==> src/rtl/pllseq_pkg.sv <==
// Shared definitions for the PLL reset/lock sequencer.
//   state_t   - sequencer states (PLLRST, WAITLOCK, STABLE, HOLD, RUN, FAULT)
//   RETRY_W   - width of the retry counter
//   max_int   - elaboration-time helper for sizing the shared timer
package pllseq_pkg;

  localparam int RETRY_W = 4;

  typedef enum logic [2:0] {
    PLLRST   = 3'd0,
    WAITLOCK = 3'd1,
    STABLE   = 3'd2,
    HOLD     = 3'd3,
    RUN      = 3'd4,
    FAULT    = 3'd5
  } state_t;

  function automatic int max_int(input int a, input int b);
    return (a > b) ? a : b;
  endfunction

endpackage

==> src/rtl/pllseq_sync2.sv <==
// Two-flop synchronizer with asynchronous active-high reset.
// Ports:
//   clk - destination clock
//   rst - asynchronous active-high reset (both flops clear to 0)
//   d   - asynchronous input
//   q   - synchronized output, two clk edges behind d
module pllseq_sync2 (
  input  logic clk,
  input  logic rst,
  input  logic d,
  output logic q
);

  logic meta;

  always_ff @(posedge clk or posedge rst) begin
    if (rst) begin
      meta <= 1'b0;
      q    <= 1'b0;
    end else begin
      meta <= d;
      q    <= meta;
    end
  end

endmodule

==> src/rtl/pll_reset_sequencer.sv <==
// Reset and lock supervisor for the main clock PLL, clocked by the PLL
// reference clock. Pulses the PLL reset, waits for lock, qualifies lock for
// a stable window, holds system reset a little longer and then releases it.
// Lock timeouts and lock drops before RUN retry the PLL reset until the
// retry budget is spent, after which a sticky fault is raised.
//
// Build option:
//   PLLSEQ_AUTO_RELOCK_EN - when defined, losing lock in RUN restarts the
//                           sequence; otherwise it lands in FAULT.
//
// Ports:
//   refclk    in   reference clock
//   rst       in   asynchronous active-high reset
//   locked    in   PLL lock, asynchronous to refclk
//   soft_req  in   single-cycle request to restart the sequence
//   pll_rst   out  drives the PLL reset input
//   sys_rst   out  active-high reset for downstream logic
//   ready     out  high only in RUN
//   fault     out  high only in FAULT
//   retry_cnt out  retries consumed in the current sequence
//
// state    | meaning
// ---------+--------------------------------------------------------
// PLLRST   | PLL held in reset for PLL_RST_CYCLES
// WAITLOCK | PLL released, waiting up to LOCK_TIMEOUT_CYCLES for lock
// STABLE   | lock must stay high for LOCK_STABLE_CYCLES
// HOLD     | lock qualified, sys_rst held SYS_RST_HOLD_CYCLES more
// RUN      | system out of reset
// FAULT    | retries exhausted, PLL parked in reset
module pll_reset_sequencer
  import pllseq_pkg::*;
#(
  parameter int PLL_RST_CYCLES      = 50,
  parameter int LOCK_TIMEOUT_CYCLES = 50000,
  parameter int LOCK_STABLE_CYCLES  = 1024,
  parameter int SYS_RST_HOLD_CYCLES = 16,
  parameter int MAX_RETRIES         = 7
) (
  input  logic               refclk,
  input  logic               rst,
  input  logic               locked,
  input  logic               soft_req,
  output logic               pll_rst,
  output logic               sys_rst,
  output logic               ready,
  output logic               fault,
  output logic [RETRY_W-1:0] retry_cnt
);

  localparam int MAX_CYC = max_int(max_int(PLL_RST_CYCLES, LOCK_TIMEOUT_CYCLES),
                                   max_int(LOCK_STABLE_CYCLES, SYS_RST_HOLD_CYCLES));
  localparam int TW = (MAX_CYC > 1) ? $clog2(MAX_CYC) : 1;

  localparam logic [TW-1:0] T_PLLRST_END  = TW'(PLL_RST_CYCLES - 1);
  localparam logic [TW-1:0] T_TIMEOUT_END = TW'(LOCK_TIMEOUT_CYCLES - 1);
  localparam logic [TW-1:0] T_STABLE_END  = TW'(LOCK_STABLE_CYCLES - 1);
  localparam logic [TW-1:0] T_HOLD_END    = TW'(SYS_RST_HOLD_CYCLES - 1);
  localparam logic [RETRY_W-1:0] RETRY_MAX = RETRY_W'(MAX_RETRIES);

  state_t        state;
  state_t        next_state;
  logic [TW-1:0] timer;
  logic          lock_s;
  logic          failure;
  logic          retry_clr;
  logic          retry_inc;
  logic          timer_clr;
  logic          timer_run;
  logic          pll_rst_d;
  logic          sys_rst_d;
  logic          ready_d;
  logic          fault_d;

  pllseq_sync2 u_lock_sync (
    .clk (refclk),
    .rst (rst),
    .d   (locked),
    .q   (lock_s)
  );

  // Next-state logic. Lock checks come before timer compares so that a
  // lock drop coinciding with timer expiry is treated as a failure.
  always_comb begin
    next_state = state;
    failure    = 1'b0;
    case (state)
      PLLRST: begin
        if (timer == T_PLLRST_END) next_state = WAITLOCK;
      end
      WAITLOCK: begin
        if (lock_s)                      next_state = STABLE;
        else if (timer == T_TIMEOUT_END) failure    = 1'b1;
      end
      STABLE: begin
        if (!lock_s)                    failure    = 1'b1;
        else if (timer == T_STABLE_END) next_state = HOLD;
      end
      HOLD: begin
        if (!lock_s)                  failure    = 1'b1;
        else if (timer == T_HOLD_END) next_state = RUN;
      end
      RUN: begin
`ifdef PLLSEQ_AUTO_RELOCK_EN
        if (!lock_s) next_state = PLLRST;
`else
        if (!lock_s) next_state = FAULT;
`endif
      end
      FAULT: begin
        next_state = FAULT;
      end
      default: begin
        next_state = PLLRST;
      end
    endcase

    if (failure) begin
      next_state = (retry_cnt == RETRY_MAX) ? FAULT : PLLRST;
    end
    if (soft_req) begin
      next_state = PLLRST;
    end
  end

  // A fresh sequence (from RUN, FAULT or a soft request) starts with a full
  // retry budget; retries triggered by a failure keep counting up.
  assign retry_clr = soft_req ||
                     ((next_state == PLLRST) && ((state == RUN) || (state == FAULT)));
  assign retry_inc = failure && (retry_cnt != RETRY_MAX) && !soft_req;

  // soft_req restarts the PLL reset pulse even when already in PLLRST.
  assign timer_clr = soft_req || (next_state != state);
  // RUN and FAULT have no timed exit, so the timer parks there.
  assign timer_run = (state == PLLRST) || (state == WAITLOCK) ||
                     (state == STABLE) || (state == HOLD);

  // Outputs are decoded from the next state and registered alongside it,
  // so they change on the same edge as the state register.
  always_comb begin
    pll_rst_d = (next_state == PLLRST) || (next_state == FAULT);
    sys_rst_d = (next_state != RUN);
    ready_d   = (next_state == RUN);
    fault_d   = (next_state == FAULT);
  end

  always_ff @(posedge refclk or posedge rst) begin
    if (rst) begin
      state     <= PLLRST;
      timer     <= '0;
      retry_cnt <= '0;
      pll_rst   <= 1'b1;
      sys_rst   <= 1'b1;
      ready     <= 1'b0;
      fault     <= 1'b0;
    end else begin
      state <= next_state;

      if (timer_clr)      timer <= '0;
      else if (timer_run) timer <= timer + TW'(1);

      if (retry_clr)      retry_cnt <= '0;
      else if (retry_inc) retry_cnt <= retry_cnt + RETRY_W'(1);

      pll_rst <= pll_rst_d;
      sys_rst <= sys_rst_d;
      ready   <= ready_d;
      fault   <= fault_d;
    end
  end

endmodule

==> config.mk <==
export PLATFORM = asap7
export DESIGN_NAME = pll_reset_sequencer
export DESIGN_NICKNAME = d
export VERILOG_FILES = /design/src/rtl/pllseq_pkg.sv /design/src/rtl/pllseq_sync2.sv /design/src/rtl/pll_reset_sequencer.sv
export SDC_FILE = /design/constraint.sdc
export NUM_CORES = 1
export LEC_CHECK = 0
export BUFFER_PORTS_ARGS = -buffer_cell BUFx4_ASAP7_75t_R
export CAP_MARGIN = 30
export CORE_AREA = 0.8 0.8 8.1 6.5
export CORNER = BC
export DETAILED_ROUTE_END_ITERATION = 8
export DIE_AREA = 0 0 8.9 7.3
export GPL_TIMING_DRIVEN = 0
export PLACE_DENSITY = 0.95
export SYNTH_ARGS = -nofsm -noshare
export SYNTH_HDL_FRONTEND = slang
export SYNTH_SLANG_ARGS = --single-unit
==> constraint.sdc <==
# times in ps, capacitances in fF
create_clock -name refclk -period 490 [get_ports refclk]
set_input_delay 122.5 -clock refclk [delete_from_list [all_inputs] [get_ports refclk]]
set_output_delay 122.5 -clock refclk [all_outputs]
set_load 1 [all_outputs]
* Word-level counts from Yosys, hierarchy flattened
Index checks and enable logic that the tools add are counted.
Operators by class: bitwise gates (word level) 0, shift operators 0, divide/modulo/power cells 0, $lt $le $gt $ge 0, reductions and logical operators 16, add/subtract/negate cells 2, eq/ne operators 15, multipliers 0, muxes and demuxes 19
Operators by type and width (count):
- $mux W16 | 2
- $mux W3 | 10
- $pmux W3 S6 | 1
- $add A16 B1 Y16 const B | 1
- $eq A16 B10 Y1 const B | 1
- $eq A16 B16 Y1 const B | 1
- $eq A16 B4 Y1 const B | 1
- $eq A16 B6 Y1 const B | 1
- $eq A3 B3 Y1 const B | 4
- $mux W4 | 2
- $logic_or A1 B1 Y1 | 7
- $eq A3 B2 Y1 const B | 2
- $logic_not A3 Y1 | 2
- $add A4 B1 Y4 const B | 1
- $eq A4 B3 Y1 const B | 1
- $ne A4 B3 Y1 const B | 1
- $reduce_bool A2 Y1 | 2
- $eq A3 B1 Y1 const B | 1
- $logic_and A1 B1 Y1 | 3
- $mux W1 | 3
- $ne A3 B3 Y1 | 1
- $ne A3 B3 Y1 const B | 1
- $pmux W1 S2 | 1
- $reduce_or A2 Y1 | 1
- $logic_not A1 Y1 | 1
Word-level totals: input port bits 4, word-level logic and storage cells 61, bits in latches 0, bits in read-only memories 0, RAM bits 0, memories kept 0, flip-flop bits (word level) 29

* Logic depth before layout (Yosys ltp)
Gate-level depths: netlist of run 1.
word-level depth 10, mapped depth 9

* Cells and area by module
A second synthesis of run 1 with hierarchy kept.
Second synthesis, totals: cell total of the unflattened synthesis 162, area total of the unflattened synthesis 23.955 um^2
Modules (own cells, without submodules):
- pll_reset_sequencer | seq. area each 10.235 um^2, area each 22.934 um^2, cells an instance 156, times used 1
- pllseq_sync2 | seq. area each 0.758 um^2, area each 1.021 um^2, cells an instance 6, times used 1

* Worst setup path after synthesis of run 1
No wires, ideal clock.
path kind reg-to-reg, start register state[2], end register timer[6], slack 235.3 ps, clock period less this slack 254.7 ps, data arrival time 239.8 ps, required time 475.1 ps, cell stages (with the launch flop) 10, path buffers 2, path through DFFASRHQNx1 > INVx1 > BUFx3 > OR2x2 > OR5x1 > OA211x2 > NOR2x1 > OA31x2 > BUFx6f > AND3x1
Between the ends: cells in the longest elaborated chain, start to end 8, elaborated cells on any way between the ends 25, classes of those cells eq/ne (6); mux (12); reduce/logical (7)
Ends and longest elaborated chain:
- start: declaration | line pll_reset_sequencer.sv:60 | state_t state;
- start signal: assignment | line pll_reset_sequencer.sv:156 | state <= next_state;
- $eq A3 B2 Y1, or another cell as far along | line pll_reset_sequencer.sv:86, pll_reset_sequencer.sv:135
- $reduce_or A2 Y1 (no line), or another cell as far along
- $pmux W1 S2 or $pmux W3 S6 (tied branches) | line pll_reset_sequencer.sv:86 | case (state)
- $mux W3 | line pll_reset_sequencer.sv:117 | if (failure) begin
- $mux W3 | line pll_reset_sequencer.sv:120 | if (soft_req) begin
- $ne A3 B3 Y1 | line pll_reset_sequencer.sv:132 | assign timer_clr = soft_req || (next_state != state);
- $logic_or A1 B1 Y1 | line pll_reset_sequencer.sv:132
- $mux W16 or $reduce_bool A2 Y1 (tied branches)
- end signal: assignment | line pll_reset_sequencer.sv:159 | else if (timer_run) timer <= timer + TW'(1);
- end: declaration | line pll_reset_sequencer.sv:62 | logic [TW-1:0] timer;
Parallel ways exist; a longest one is shown, timed or not. A chain may end at the register's enable or synchronous reset.

* Final worst setup path of run 1
Ends and elaborated chain as after synthesis.

==> results of run 1 <==
power groups by stage:
stage	combinational (mW)	sequential, mW	clock [mW]
6_report	0.0104	0.0552	0.0760
5_1_grt	0.0111	0.0553	0.0799
4_1_cts	0.0102	0.0552	0.0764
3_5_place_dp	0.0102	0.0569	0
3_3_place_gp	0.0101	0.0569	0
2_1_floorplan	0.00849	0.0567	0
layout make-up:
| class | instances | area share |
|---|---|---|
| timing repair buffer | 11 | 0.03850 |
| tap | 42 | 0.04200 |
| buffer | 5 | 0.01650 |
| multi-input combinational | 111 | 0.4155 |
| inverter | 23 | 0.03450 |
| sequential | 29 | 0.3770 |
| clock buffer | 8 | 0.03250 |
| tie | 29 | 0.04350 |
through the flow:
| stage | utilization | hold WS, ps | power (mW) | instances |
|---|---|---|---|---|
| final | 0.7055 | 31.88 | 0.1416 | 258 |
| after global routing | 0.7055 | 34.31 | 0.1463 | 258 |
| after CTS | 0.7055 | 32.07 | 0.1419 | 258 |
| after detailed placement | 0.6825 | 32.01 | 0.06711 | 250 |
| after global placement | 0.6825 | 31.29 | 0.06699 | 250 |
| after floorplan | - | 30.83 | 0.06523 | 197 |
flip-flops by register name (all words and copies together), names as in the netlist:
register and flops:
fault 1, pll_rst 1, ready 1, retry_cnt 4
state 3, sys_rst 1, timer 16, u_lock_sync.meta 1
u_lock_sync.q 1
cells by family after synthesis:
group / after synthesis
other cells: 1
simple gates: 82
xor+xnor: 7
fa+ha+maj: 1
buf+inv: 28
compound gates: 21
flops: 29
how the worst min path moves through the flow:
| stage | start | end | slack, ps | cells past startpoint |
|---|---|---|---|---|
| after floorplan | u_lock_sync.meta | u_lock_sync.q | 31 | 1 |
| after global placement | u_lock_sync.meta | u_lock_sync.q | 31 | 1 |
| after detailed placement | u_lock_sync.meta | u_lock_sync.q | 32 | 1 |
| after CTS | u_lock_sync.meta | u_lock_sync.q | 32 | 1 |
| after global routing | u_lock_sync.meta | u_lock_sync.q | 34 | 1 |
| final | u_lock_sync.meta | u_lock_sync.q | 32 | 1 |
cell usage after synthesis (3+ instances only):
library cell  number
NAND2x1           11
XOR2x2             4
AND2x4             6
XNOR2x2            3
OAI21x1            6
AND5x1             3
INVx1             23
BUFx3              3
OR4x1              7
AND4x1             4
AND3x1            13
OA211x2            7
AO21x1             3
NOR2x1             7
AND2x2             4
DFFASRHQNx1       29
OR3x1             16
metal layers:
layer / track usage / up-vias
M7: 0 / -
M6: 0 / 0
M5: 0.02591 / 0
M4: 0.02516 / 14
M3: 0.1679 / 117
M2: 0.2022 / 949
M1: - / 648
==> results.sh, run 1 <==
export IMPL_dp_hpwl_um=298.9
export IMPL_p_sw_mw=0.03904
export IMPL_tritoncts="done"
export IMPL_netSwitchingFraction=0.2757
export IMPL_grt_max_degree=30
export IMPL_cts_buffer_depth=2
export IMPL_outcome="complete, no violations"
export IMPL_r2r_slack_ps=209
export IMPL_rsz0062_at_grt="false"
export IMPL_wirelength_um=401
export IMPL_critPathBufInv=3
export IMPL_pre_cts_slack_ps=207.7
export IMPL_fin_ws_ps=209.1
export IMPL_critPathTopFamily="simple AND/OR/NAND/NOR gates"
export IMPL_rr_startpoint="state[2]"
export IMPL_synth_top_cell_by_area="DFFASRHQNx1"
export IMPL_synth_avg_cell_area_um2=0.1458
export IMPL_die_h_um=7.300
export IMPL_setup_worst_path_class="reg -> reg"
export IMPL_postCtsSetupRepairBufs=0
export IMPL_nNetsFinal=219
export IMPL_fp_dieW_um=8.900
export IMPL_placedInstanceArea_um2=28.21
export IMPL_synth_comb_area_leader="simple AND/OR/NAND/NOR gates"
export IMPL_fin_setup_tns_ps=0
export IMPL_synth_main_ff_cell="DFFASRHQNx1"
export IMPL_nFillCells=197
export IMPL_hold_path_class="reg -> reg"
export IMPL_synth_area_um2=24.64
export IMPL_design_die_area_um2=64.97
export IMPL_fin_crit_ps=280.9
export IMPL_syn_to_final_growth_pct=18.34
export IMPL_synth_top_area_share=0.4462
export IMPL_crit_slowest_cell="DFFASRHQNx1"
export IMPL_drv_cap=0
export IMPL_final_cell_mix="DFFASRHQNx1, TIEHIx1, INVx1"
export IMPL_netlist_instances=169
export IMPL_crit_path_end_kind="flop"
export IMPL_synth_cell_types=33
export IMPL_ant_nets=0
export IMPL_drive_gt1_frac=0.2685
export IMPL_highest_layer="M5"
export IMPL_seq_area_frac_synth=0.4462
export IMPL_yosys_warnings=1
export IMPL_grtUsageTotal=0.08554
export IMPL_powerDensity_mw_per_mm2=4856
export IMPL_drt_initial_drc_count=25
export IMPL_synth_simple_area_share=0.3320
export IMPL_startpoint="state[2]"
export IMPL_synth_adder_area_share=0.005325
export IMPL_antennaDiodeCount=0
export IMPL_grt_pass1_wl_um=694
export IMPL_root_buffer="BUFx2"
export IMPL_first_pass_iters=4
export IMPL_rows=21
export IMPL_crit_arrival_ps=304
export IMPL_multi_input_area_um2=12.12
export IMPL_async_reset_ff_frac=1.000
export IMPL_ys_top_cells_by_area="DFFASRHQNx1, OR3x1, AND3x1, INVx1, NAND2x1"
export IMPL_cts_htree_levels=2
export IMPL_via_per_inst=6.698
export IMPL_fp_coreArea_um2=41.33
export IMPL_worstSetupPathDepth=9
export IMPL_wire_per_inst_um=1.554
export IMPL_worstReg2RegEnd="timer[6]"
export IMPL_path_cells="INVx1 > BUFx3 > OR2x2 > OR5x1 > OA211x2 > NOR2x1 > OA31x2 > BUFx6f > AND3x1"
export IMPL_synth_compound_area_frac=0.1089
export IMPL_m2Wirelength_um=148
export IMPL_m4_length_um=46
export IMPL_design_area_um2=29.16
export IMPL_wl_m3_um=195
export IMPL_worstPathRequired_ps=513
export IMPL_drv_slew=0
export IMPL_max_slew_worst_pin_slew_ps=182.5
export IMPL_clkLatencyLatePin_ps=36
export IMPL_ios=12
export IMPL_cts_buffers_inserted=5
export IMPL_critPathMaxStageDelay_ps=54
export IMPL_start_util=0.5961
export IMPL_ir_drop_mv=1.734
export IMPL_grt_ovfl_total=0
export IMPL_setup_violations_final=0
export IMPL_rr_worst_depth=9
export IMPL_share_comb_of_total_power=0.073
export IMPL_slew_headroom=0.4297
export IMPL_clock_skew_ps=2.898
export IMPL_cp_start_kind="flop"
export IMPL_crit_fanout=10
export IMPL_drc=0
export IMPL_leakagePower_nw=15.14
export IMPL_hold_viol_final=0
export IMPL_finalCritPeriodShare=0.5733
export IMPL_clk_pin_slew_ps=21
export IMPL_max_freq_ghz=3.560
export IMPL_num_vias=1728
export IMPL_p_seq_frac=0.390
export IMPL_port_buffers=11
export IMPL_ys_ff_latch=29
export IMPL_grt_pass1_vias=1572
export IMPL_place_congestion=0.5471
export IMPL_p_int_mw=0.1025
export IMPL_cts_hold_fix_buffers=0
export IMPL_critPathCapture="timer[6]"
export IMPL_synth_xor_area_frac=0.04556
export IMPL_power_share_clock=0.537
export IMPL_cts_resized=0
export IMPL_clkSinkCount=29
export IMPL_register_area_um2=10.99
(Power assumes the default switching activity.)
==> inputs of run 2 (changes only) <==
Settings changed: ABC_AREA set to 1, CORE_AREA 0.8 0.8 8.1 6.5 to 0.8 0.8 9.3 7.4, DIE_AREA 0 0 8.9 7.3 to 0 0 10.1 8.2, PLACE_DENSITY 0.95 to 0.9.
Clock period 490 ps to 270 ps, I/O delays scaled along.
==> run 2 against run 1 <==
Sequential cell count stayed put. Setup slack worse by 200 ps. Core utilization is 2.6 points lower. Register-to-register slack worse by 200 ps. Critical path depth is 4 higher. Non-clock buffer count is 15 higher. Largest cell class unchanged. Highest routed layer unchanged.
==> results.sh, run 2 <==
export IMPL_max_slew_worst_pin_slew_ps=186.4
export IMPL_synth_avg_cell_area_um2=0.1271
export IMPL_synth_commonest_cells="NAND2x1, NOR2x1, INVx1, DFFASRHQNx1, NOR2x2"
export IMPL_hold_viol_final=0
export IMPL_ys_ff_latch=29
export IMPL_antennaDiodeCount=0
export IMPL_setup_violations_final=0
export IMPL_final_common_cell="NAND2x1"
export IMPL_drt_initial_drc_count=37
export IMPL_m2Wirelength_um=197
export IMPL_nFillCells=260
export IMPL_wire_per_inst_um=1.344
export IMPL_setup_worst_path_class="reg -> reg"
export IMPL_placedInstanceArea_um2=35.40
export IMPL_tritoncts="done"
export IMPL_place_congestion=0.5679
export IMPL_start_util=0.5762
export IMPL_ant_nets=0
export IMPL_cts_htree_levels=2
export IMPL_async_reset_ff_frac=1.000
export IMPL_yosys_warnings=1
export IMPL_hold_path_class="in -> reg"
export IMPL_synth_main_ff_cell="DFFASRHQNx1"
export IMPL_grt_max_degree=30
export IMPL_via_per_inst=5.587
export IMPL_synth_area_um2=31.65
export IMPL_highest_layer="M5"
export IMPL_rsz0062_at_grt="false"
export IMPL_grt_pass1_wl_um=812
export IMPL_drc=0
export IMPL_wirelength_um=481
export IMPL_largest_reg_flops=16
export IMPL_rr_startpoint="timer[4]"
export IMPL_drv_slew=0
export IMPL_cts_buffer_depth=2
export IMPL_worstReg2RegEnd="timer[6]"
export IMPL_top_register="timer"
export IMPL_fin_crit_ps=258.1
export IMPL_clkSinkCount=29
export IMPL_cp_start_kind="flop"
export IMPL_drive_gt1_frac=0.2710
export IMPL_first_pass_iters=3
export IMPL_fp_coreArea_um2=54.94
export IMPL_crit_path_end_kind="flop"
export IMPL_outcome="complete, no violations"
export IMPL_hp_start="locked"
export IMPL_r2r_slack_ps=12
export IMPL_dp_hpwl_um=363.9
export IMPL_worstPathRequired_ps=294
export IMPL_grt_ovfl_total=0
export IMPL_syn_to_final_growth_pct=17.92
export IMPL_clk_pin_slew_ps=24
export IMPL_ir_drop_mv=2.301
export IMPL_powerDensity_mw_per_mm2=6547
export IMPL_crit_arrival_ps=282
export IMPL_holdPathEnd="u_lock_sync.meta"
export IMPL_nNetsFinal=313
export IMPL_max_freq_ghz=3.875
export IMPL_grt_pass1_vias=1844
export IMPL_design_area_um2=37.32
export IMPL_rr_worst_depth=13
export IMPL_cts_buffers_inserted=5
export IMPL_startpoint="timer[4]"
export IMPL_synth_top_area_share=0.3473
export IMPL_port_buffers=11
export IMPL_reg_top3="timer: 16 flops, retry_cnt: 4 flops, state: 3 flops"
export IMPL_slew_headroom=0.4176
export IMPL_clock_skew_ps=3.626
export IMPL_pre_cts_slack_ps=3.907
export IMPL_wl_m3_um=229
export IMPL_num_vias=2000
export IMPL_design_die_area_um2=82.82
export IMPL_clkLatencyLatePin_ps=38
export IMPL_die_h_um=8.200
export IMPL_synth_top_cell_by_area="DFFASRHQNx1"
export IMPL_utilization=0.6794
export IMPL_cts_resized=0
export IMPL_fin_setup_tns_ps=0
export IMPL_ys_top_cells_by_area="DFFASRHQNx1, NAND2x1, NOR2x1, NOR2x2, INVx1"
export IMPL_grtUsageTotal=0.07739
export IMPL_final_cell_mix="NAND2x1, NOR2x1, INVx1"
export IMPL_finalCritPeriodShare=0.9558
export IMPL_seq_area_frac_synth=0.3473
export IMPL_fin_ws_ps=11.93
export IMPL_rows=24
export IMPL_drv_cap=0
export IMPL_m4_length_um=43
export IMPL_netlist_instances=249
export IMPL_root_buffer="BUFx2"
export IMPL_hold_depth=1
export IMPL_crit_fanout=10
export IMPL_synth_cell_types=27
export IMPL_leakagePower_nw=20.73
export IMPL_ios=12
export IMPL_synth_most_common_cell="NAND2x1"
export IMPL_fp_dieW_um=10.10
## run 2: changes by cell type in the layout (fill, tap and decap cells not counted), moves of 7 or more
cell | before | now
NAND2x1 | 11 | 44
OR3x1 | 16 | 0
AND3x1 | 13 | 6
AOI21x1 | 1 | 8
INVx1 | 23 | 41
NOR2x2 | 0 | 14
OR4x1 | 7 | 0
NOR2x1 | 7 | 42
BUFx3 | 3 | 17
## run 2: layout make-up
type | instances | area [um^2] | share of cell area
Buffer | 6 | 0.7873 | 0.02109
Tap cell | 48 | 1.400 | 0.03750
Clock inverter | 2 | 0.1604 | 0.004297
Multi-Input combinational cell | 165 | 17.61 | 0.4719
Tie cell | 29 | 1.268 | 0.03398
Timing Repair Buffer | 25 | 2.347 | 0.06289
Sequential cell | 29 | 10.99 | 0.2945
Inverter | 48 | 2.216 | 0.05937
Clock buffer | 6 | 0.5395 | 0.01445
## run 2: cell families (layout without fill, tap and decap cells)
kind of cell,count (synthesis),in the layout,share of synthesized area
XOR/XNOR,10,10,0.05067
flip-flops,29,29,0.3473
AO/OA/AOI/OAI,26,26,0.08660
other,1,29,0.001382
buffers and inverters,54,87,0.09489
AND/OR/NAND/NOR,129,129,0.4192
## run 2: where the power goes
group / internal, mW / total [mW] / switching [mW]
Combinational: 0.0140 / 0.0359 / 0.0218
Clock: 0.0458 / 0.110 / 0.0637
Sequential: 0.0972 / 0.0989 / 0.00171
Total: 0.157 / 0.244 / 0.0873
## run 2: per-layer routing
metal  vias to the layer above  GRT usage
M1                         829          -
M2                        1066     0.1946
M3                          91     0.1441
M4                          14    0.02189
M5                           0    0.01811
M6                           0          0
M7                           -          0
## run 2: worst max-delay path by stage
stage / end / slack, ps
2_1_floorplan: timer[10] / 29
3_3_place_gp: timer[6] / 10
3_5_place_dp: timer[6] / 4
4_1_cts: timer[6] / 2
5_1_grt: timer[6] / 0.9
6_report: timer[6] / 12
## run 2: through the flow
| step | power (mW) | cells | hold WS (ps) |
|---|---|---|---|
| floorplan | 0.1281 | 277 | 30.83 |
| global placement | 0.1319 | 336 | 31.25 |
| finish | 0.2444 | 358 | 30.36 |
| CTS | 0.2402 | 345 | 30.61 |
| global route | 0.2526 | 358 | 27.83 |
| detailed placement | 0.1323 | 336 | 31.81 |
## run 2: critical path, cell delays in order (launching register included)
cell	delay (ps)
DFFASRHQNx1	58
INVx2	17
NAND2x1	19
NOR3x1	24
INVx2	9
NOR2x1	12
INVx1	9
NAND2x1	8
NOR2x1	13
OAI21x1	9
NAND2x1	14
NAND2x2	15
BUFx12f	22
NOR2x2	8
## run 2: repair_timing
| item | 4_1_cts | 5_1_grt |
|---|---|---|
| setup buffers | 1 | 13 |
| endpoints found under the hold margin | 0 | 0 |
| pin swaps | 0 | 2 |
| hold buffers | 0 | 0 |
| endpoints found under the setup margin | 1 | 10 |
==> inputs of run 3 (changes only) <==
Settings changed: CORE_AREA 0.8 0.8 9.3 7.4 to 0.8 0.8 8.9 7.1, DIE_AREA 0 0 10.1 8.2 to 0 0 9.7 7.9, PLACE_DENSITY 0.9 to 0.95.
Clock period 270 ps to 310 ps, I/O delays scaled along.
==> run 3 against run 2 <==
First-iteration DRC count fell by 73%. Wire length rose by 0.83%. Clock power shrank 13%. Combinational power decreased by 29%. Design area down 3.4%. Clock skew shrank 0.39 ps.
==> results.sh, run 3 (synthesis results as in run 2) <==
export IMPL_worstPathRequired_ps=334
export IMPL_finalCritPeriodShare=0.8670
export IMPL_postCtsSetupRepairBufs=0
export IMPL_wirelength_um=485
export IMPL_worstSetupPathDepth=13
export IMPL_clkLatencyLatePin_ps=38
export IMPL_pre_cts_slack_ps=46.54
export IMPL_ir_drop_mv=2.479
export IMPL_clk_pin_slew_ps=23
export IMPL_tritoncts="done"
export IMPL_max_freq_ghz=3.721
export IMPL_hold_path_class="reg -> reg"
export IMPL_multi_input_area_um2=17.61
export IMPL_critPathMaxStageDelay_ps=60
export IMPL_die_h_um=7.900
export IMPL_antennaDiodeCount=0
export IMPL_rows=23
export IMPL_outcome="complete, no violations"
export IMPL_grt_max_degree=30
export IMPL_path_cells="NOR2x1 > NAND2x2 > NOR3x1 > INVx2 > NOR2x1 > INVx1 > NAND2x1 > NOR2x1 > OAI21x1 > NAND2x1 > NAND2x2 > BUFx12f > NOR2x2"
export IMPL_drv_slew=0
export IMPL_grt_ovfl_total=0
export IMPL_fin_crit_ps=268.8
export IMPL_cp_start_kind="flop"
export IMPL_hold_viol_final=0
export IMPL_cpMostUsedCell="NOR2x1"
export IMPL_setup_worst_path_class="reg -> reg"
export IMPL_setup_violations_final=0
export IMPL_rr_worst_depth=13
export IMPL_port_buffers=11
export IMPL_startpoint="timer[2]"
export IMPL_cts_hold_fix_buffers=0
export IMPL_first_pass_iters=4
export IMPL_final_cell_mix="NAND2x1, NOR2x1, INVx1"
export IMPL_cts_buffer_depth=2
export IMPL_max_slew_worst_pin_slew_ps=179.9
export IMPL_dp_hpwl_um=380.8
export IMPL_slew_headroom=0.4378
export IMPL_drive_gt1_frac=0.2365
export IMPL_critPathBufInv=3
export IMPL_grt_pass1_wl_um=840
export IMPL_r2r_slack_ps=41
export IMPL_grt_pass1_vias=1948
export IMPL_nFillCells=260
export IMPL_clkSinkCount=29
export IMPL_fin_setup_tns_ps=0
export IMPL_utilization=0.7213
export IMPL_design_die_area_um2=76.63
export IMPL_register_area_um2=10.99
export IMPL_cts_buffers_inserted=5
export IMPL_ios=12
export IMPL_largest_reg_flops=16
export IMPL_fin_ws_ps=41.22
export IMPL_crit_slowest_cell="DFFASRHQNx1"
export IMPL_top_register="timer"
export IMPL_root_buffer="BUFx2"
export IMPL_syn_to_final_growth_pct=13.87
export IMPL_ant_nets=0
export IMPL_drv_cap=0
export IMPL_fp_dieW_um=9.700
export IMPL_crit_fanout=10
export IMPL_worstReg2RegEnd="timer[6]"
export IMPL_clock_skew_ps=3.236
export IMPL_critPathTopFamily="simple AND/OR/NAND/NOR gates"
export IMPL_nNetsFinal=299
export IMPL_start_util=0.6335
export IMPL_rr_startpoint="timer[2]"
export IMPL_grtUsageTotal=0.08696
export IMPL_crit_arrival_ps=293
export IMPL_drt_initial_drc_count=10
export IMPL_leakagePower_nw=19.20
export IMPL_num_vias=1972
export IMPL_wire_per_inst_um=1.418
export IMPL_drc=0
export IMPL_rsz0062_at_grt="false"
export IMPL_place_congestion=0.5867
export IMPL_via_per_inst=5.766
export IMPL_fp_coreArea_um2=49.97
export IMPL_critPathCapture="timer[6]"
export IMPL_reg_top3="timer: 16 flops, retry_cnt: 4 flops, state: 3 flops"
export IMPL_cts_resized=0
export IMPL_final_common_cell="NAND2x1"
export IMPL_cts_htree_levels=2
export IMPL_powerDensity_mw_per_mm2=5763
export IMPL_crit_path_end_kind="flop"
## run 3: stage by stage
step | power, mW | area (um^2) | std cells | hold slack [ps]
floorplan | 0.1115 | 32.88 | 277 | 30.83
finish | 0.2077 | 36.04 | 342 | 32.45
global route | 0.2154 | 36.04 | 342 | 32.98
detailed placement | 0.1152 | 35.34 | 334 | 31.88
CTS | 0.2085 | 36.04 | 342 | 32.16
global placement | 0.1149 | 35.34 | 334 | 31.12
## run 3: worst register-to-register path, stage by stage (launching register included)
cell and delay [ps]:
DFFASRHQNx1 60, NOR2x1 19, NAND2x2 21, NOR3x1 26
INVx2 10, NOR2x1 12, INVx1 10, NAND2x1 8
NOR2x1 13, OAI21x1 9, NAND2x1 14, NAND2x2 18
BUFx12f 27, NOR2x2 9
## run 3: how the worst min path moves through the flow
stage | startpoint | to | slack, ps | cells after the start
CTS | u_lock_sync.meta | u_lock_sync.q | 32 | 1
finish | u_lock_sync.meta | u_lock_sync.q | 32 | 1
floorplan | u_lock_sync.meta | u_lock_sync.q | 31 | 1
global route | u_lock_sync.meta | u_lock_sync.q | 33 | 1
global placement | u_lock_sync.meta | u_lock_sync.q | 31 | 1
detailed placement | u_lock_sync.meta | u_lock_sync.q | 32 | 1
## run 3: area by class of cell
cell class / instances / share of cell area
tie cells: 29 / 0.03519
flip-flops and latches: 29 / 0.3050
multi-input cells: 165 / 0.4887
clock inverters: 2 / 0.004450
clock buffers: 6 / 0.01497
repair buffers: 11 / 0.03115
plain buffers: 6 / 0.02184
well taps: 46 / 0.03722
inverters: 48 / 0.06149
## run 3: metal layers
metal / routed length [um] / up-vias / share of wire / global-route usage
M3: 250 / 72 / 0.52 / 0.1851
M1: - / 801 / - / -
M4: 35 / 18 / 0.072 / 0.02123
M2: 189 / 1081 / 0.39 / 0.1936
M5: 10 / 0 / 0.021 / 0.02218
M7: 0 / - / 0 / 0
M6: 0 / 0 / 0 / 0
## run 3: report_power, final
group          switching, mW  internal, mW
sequential           0.00221        0.0847
combinational         0.0172       0.00842
clock                 0.0552        0.0400
total                 0.0747         0.133
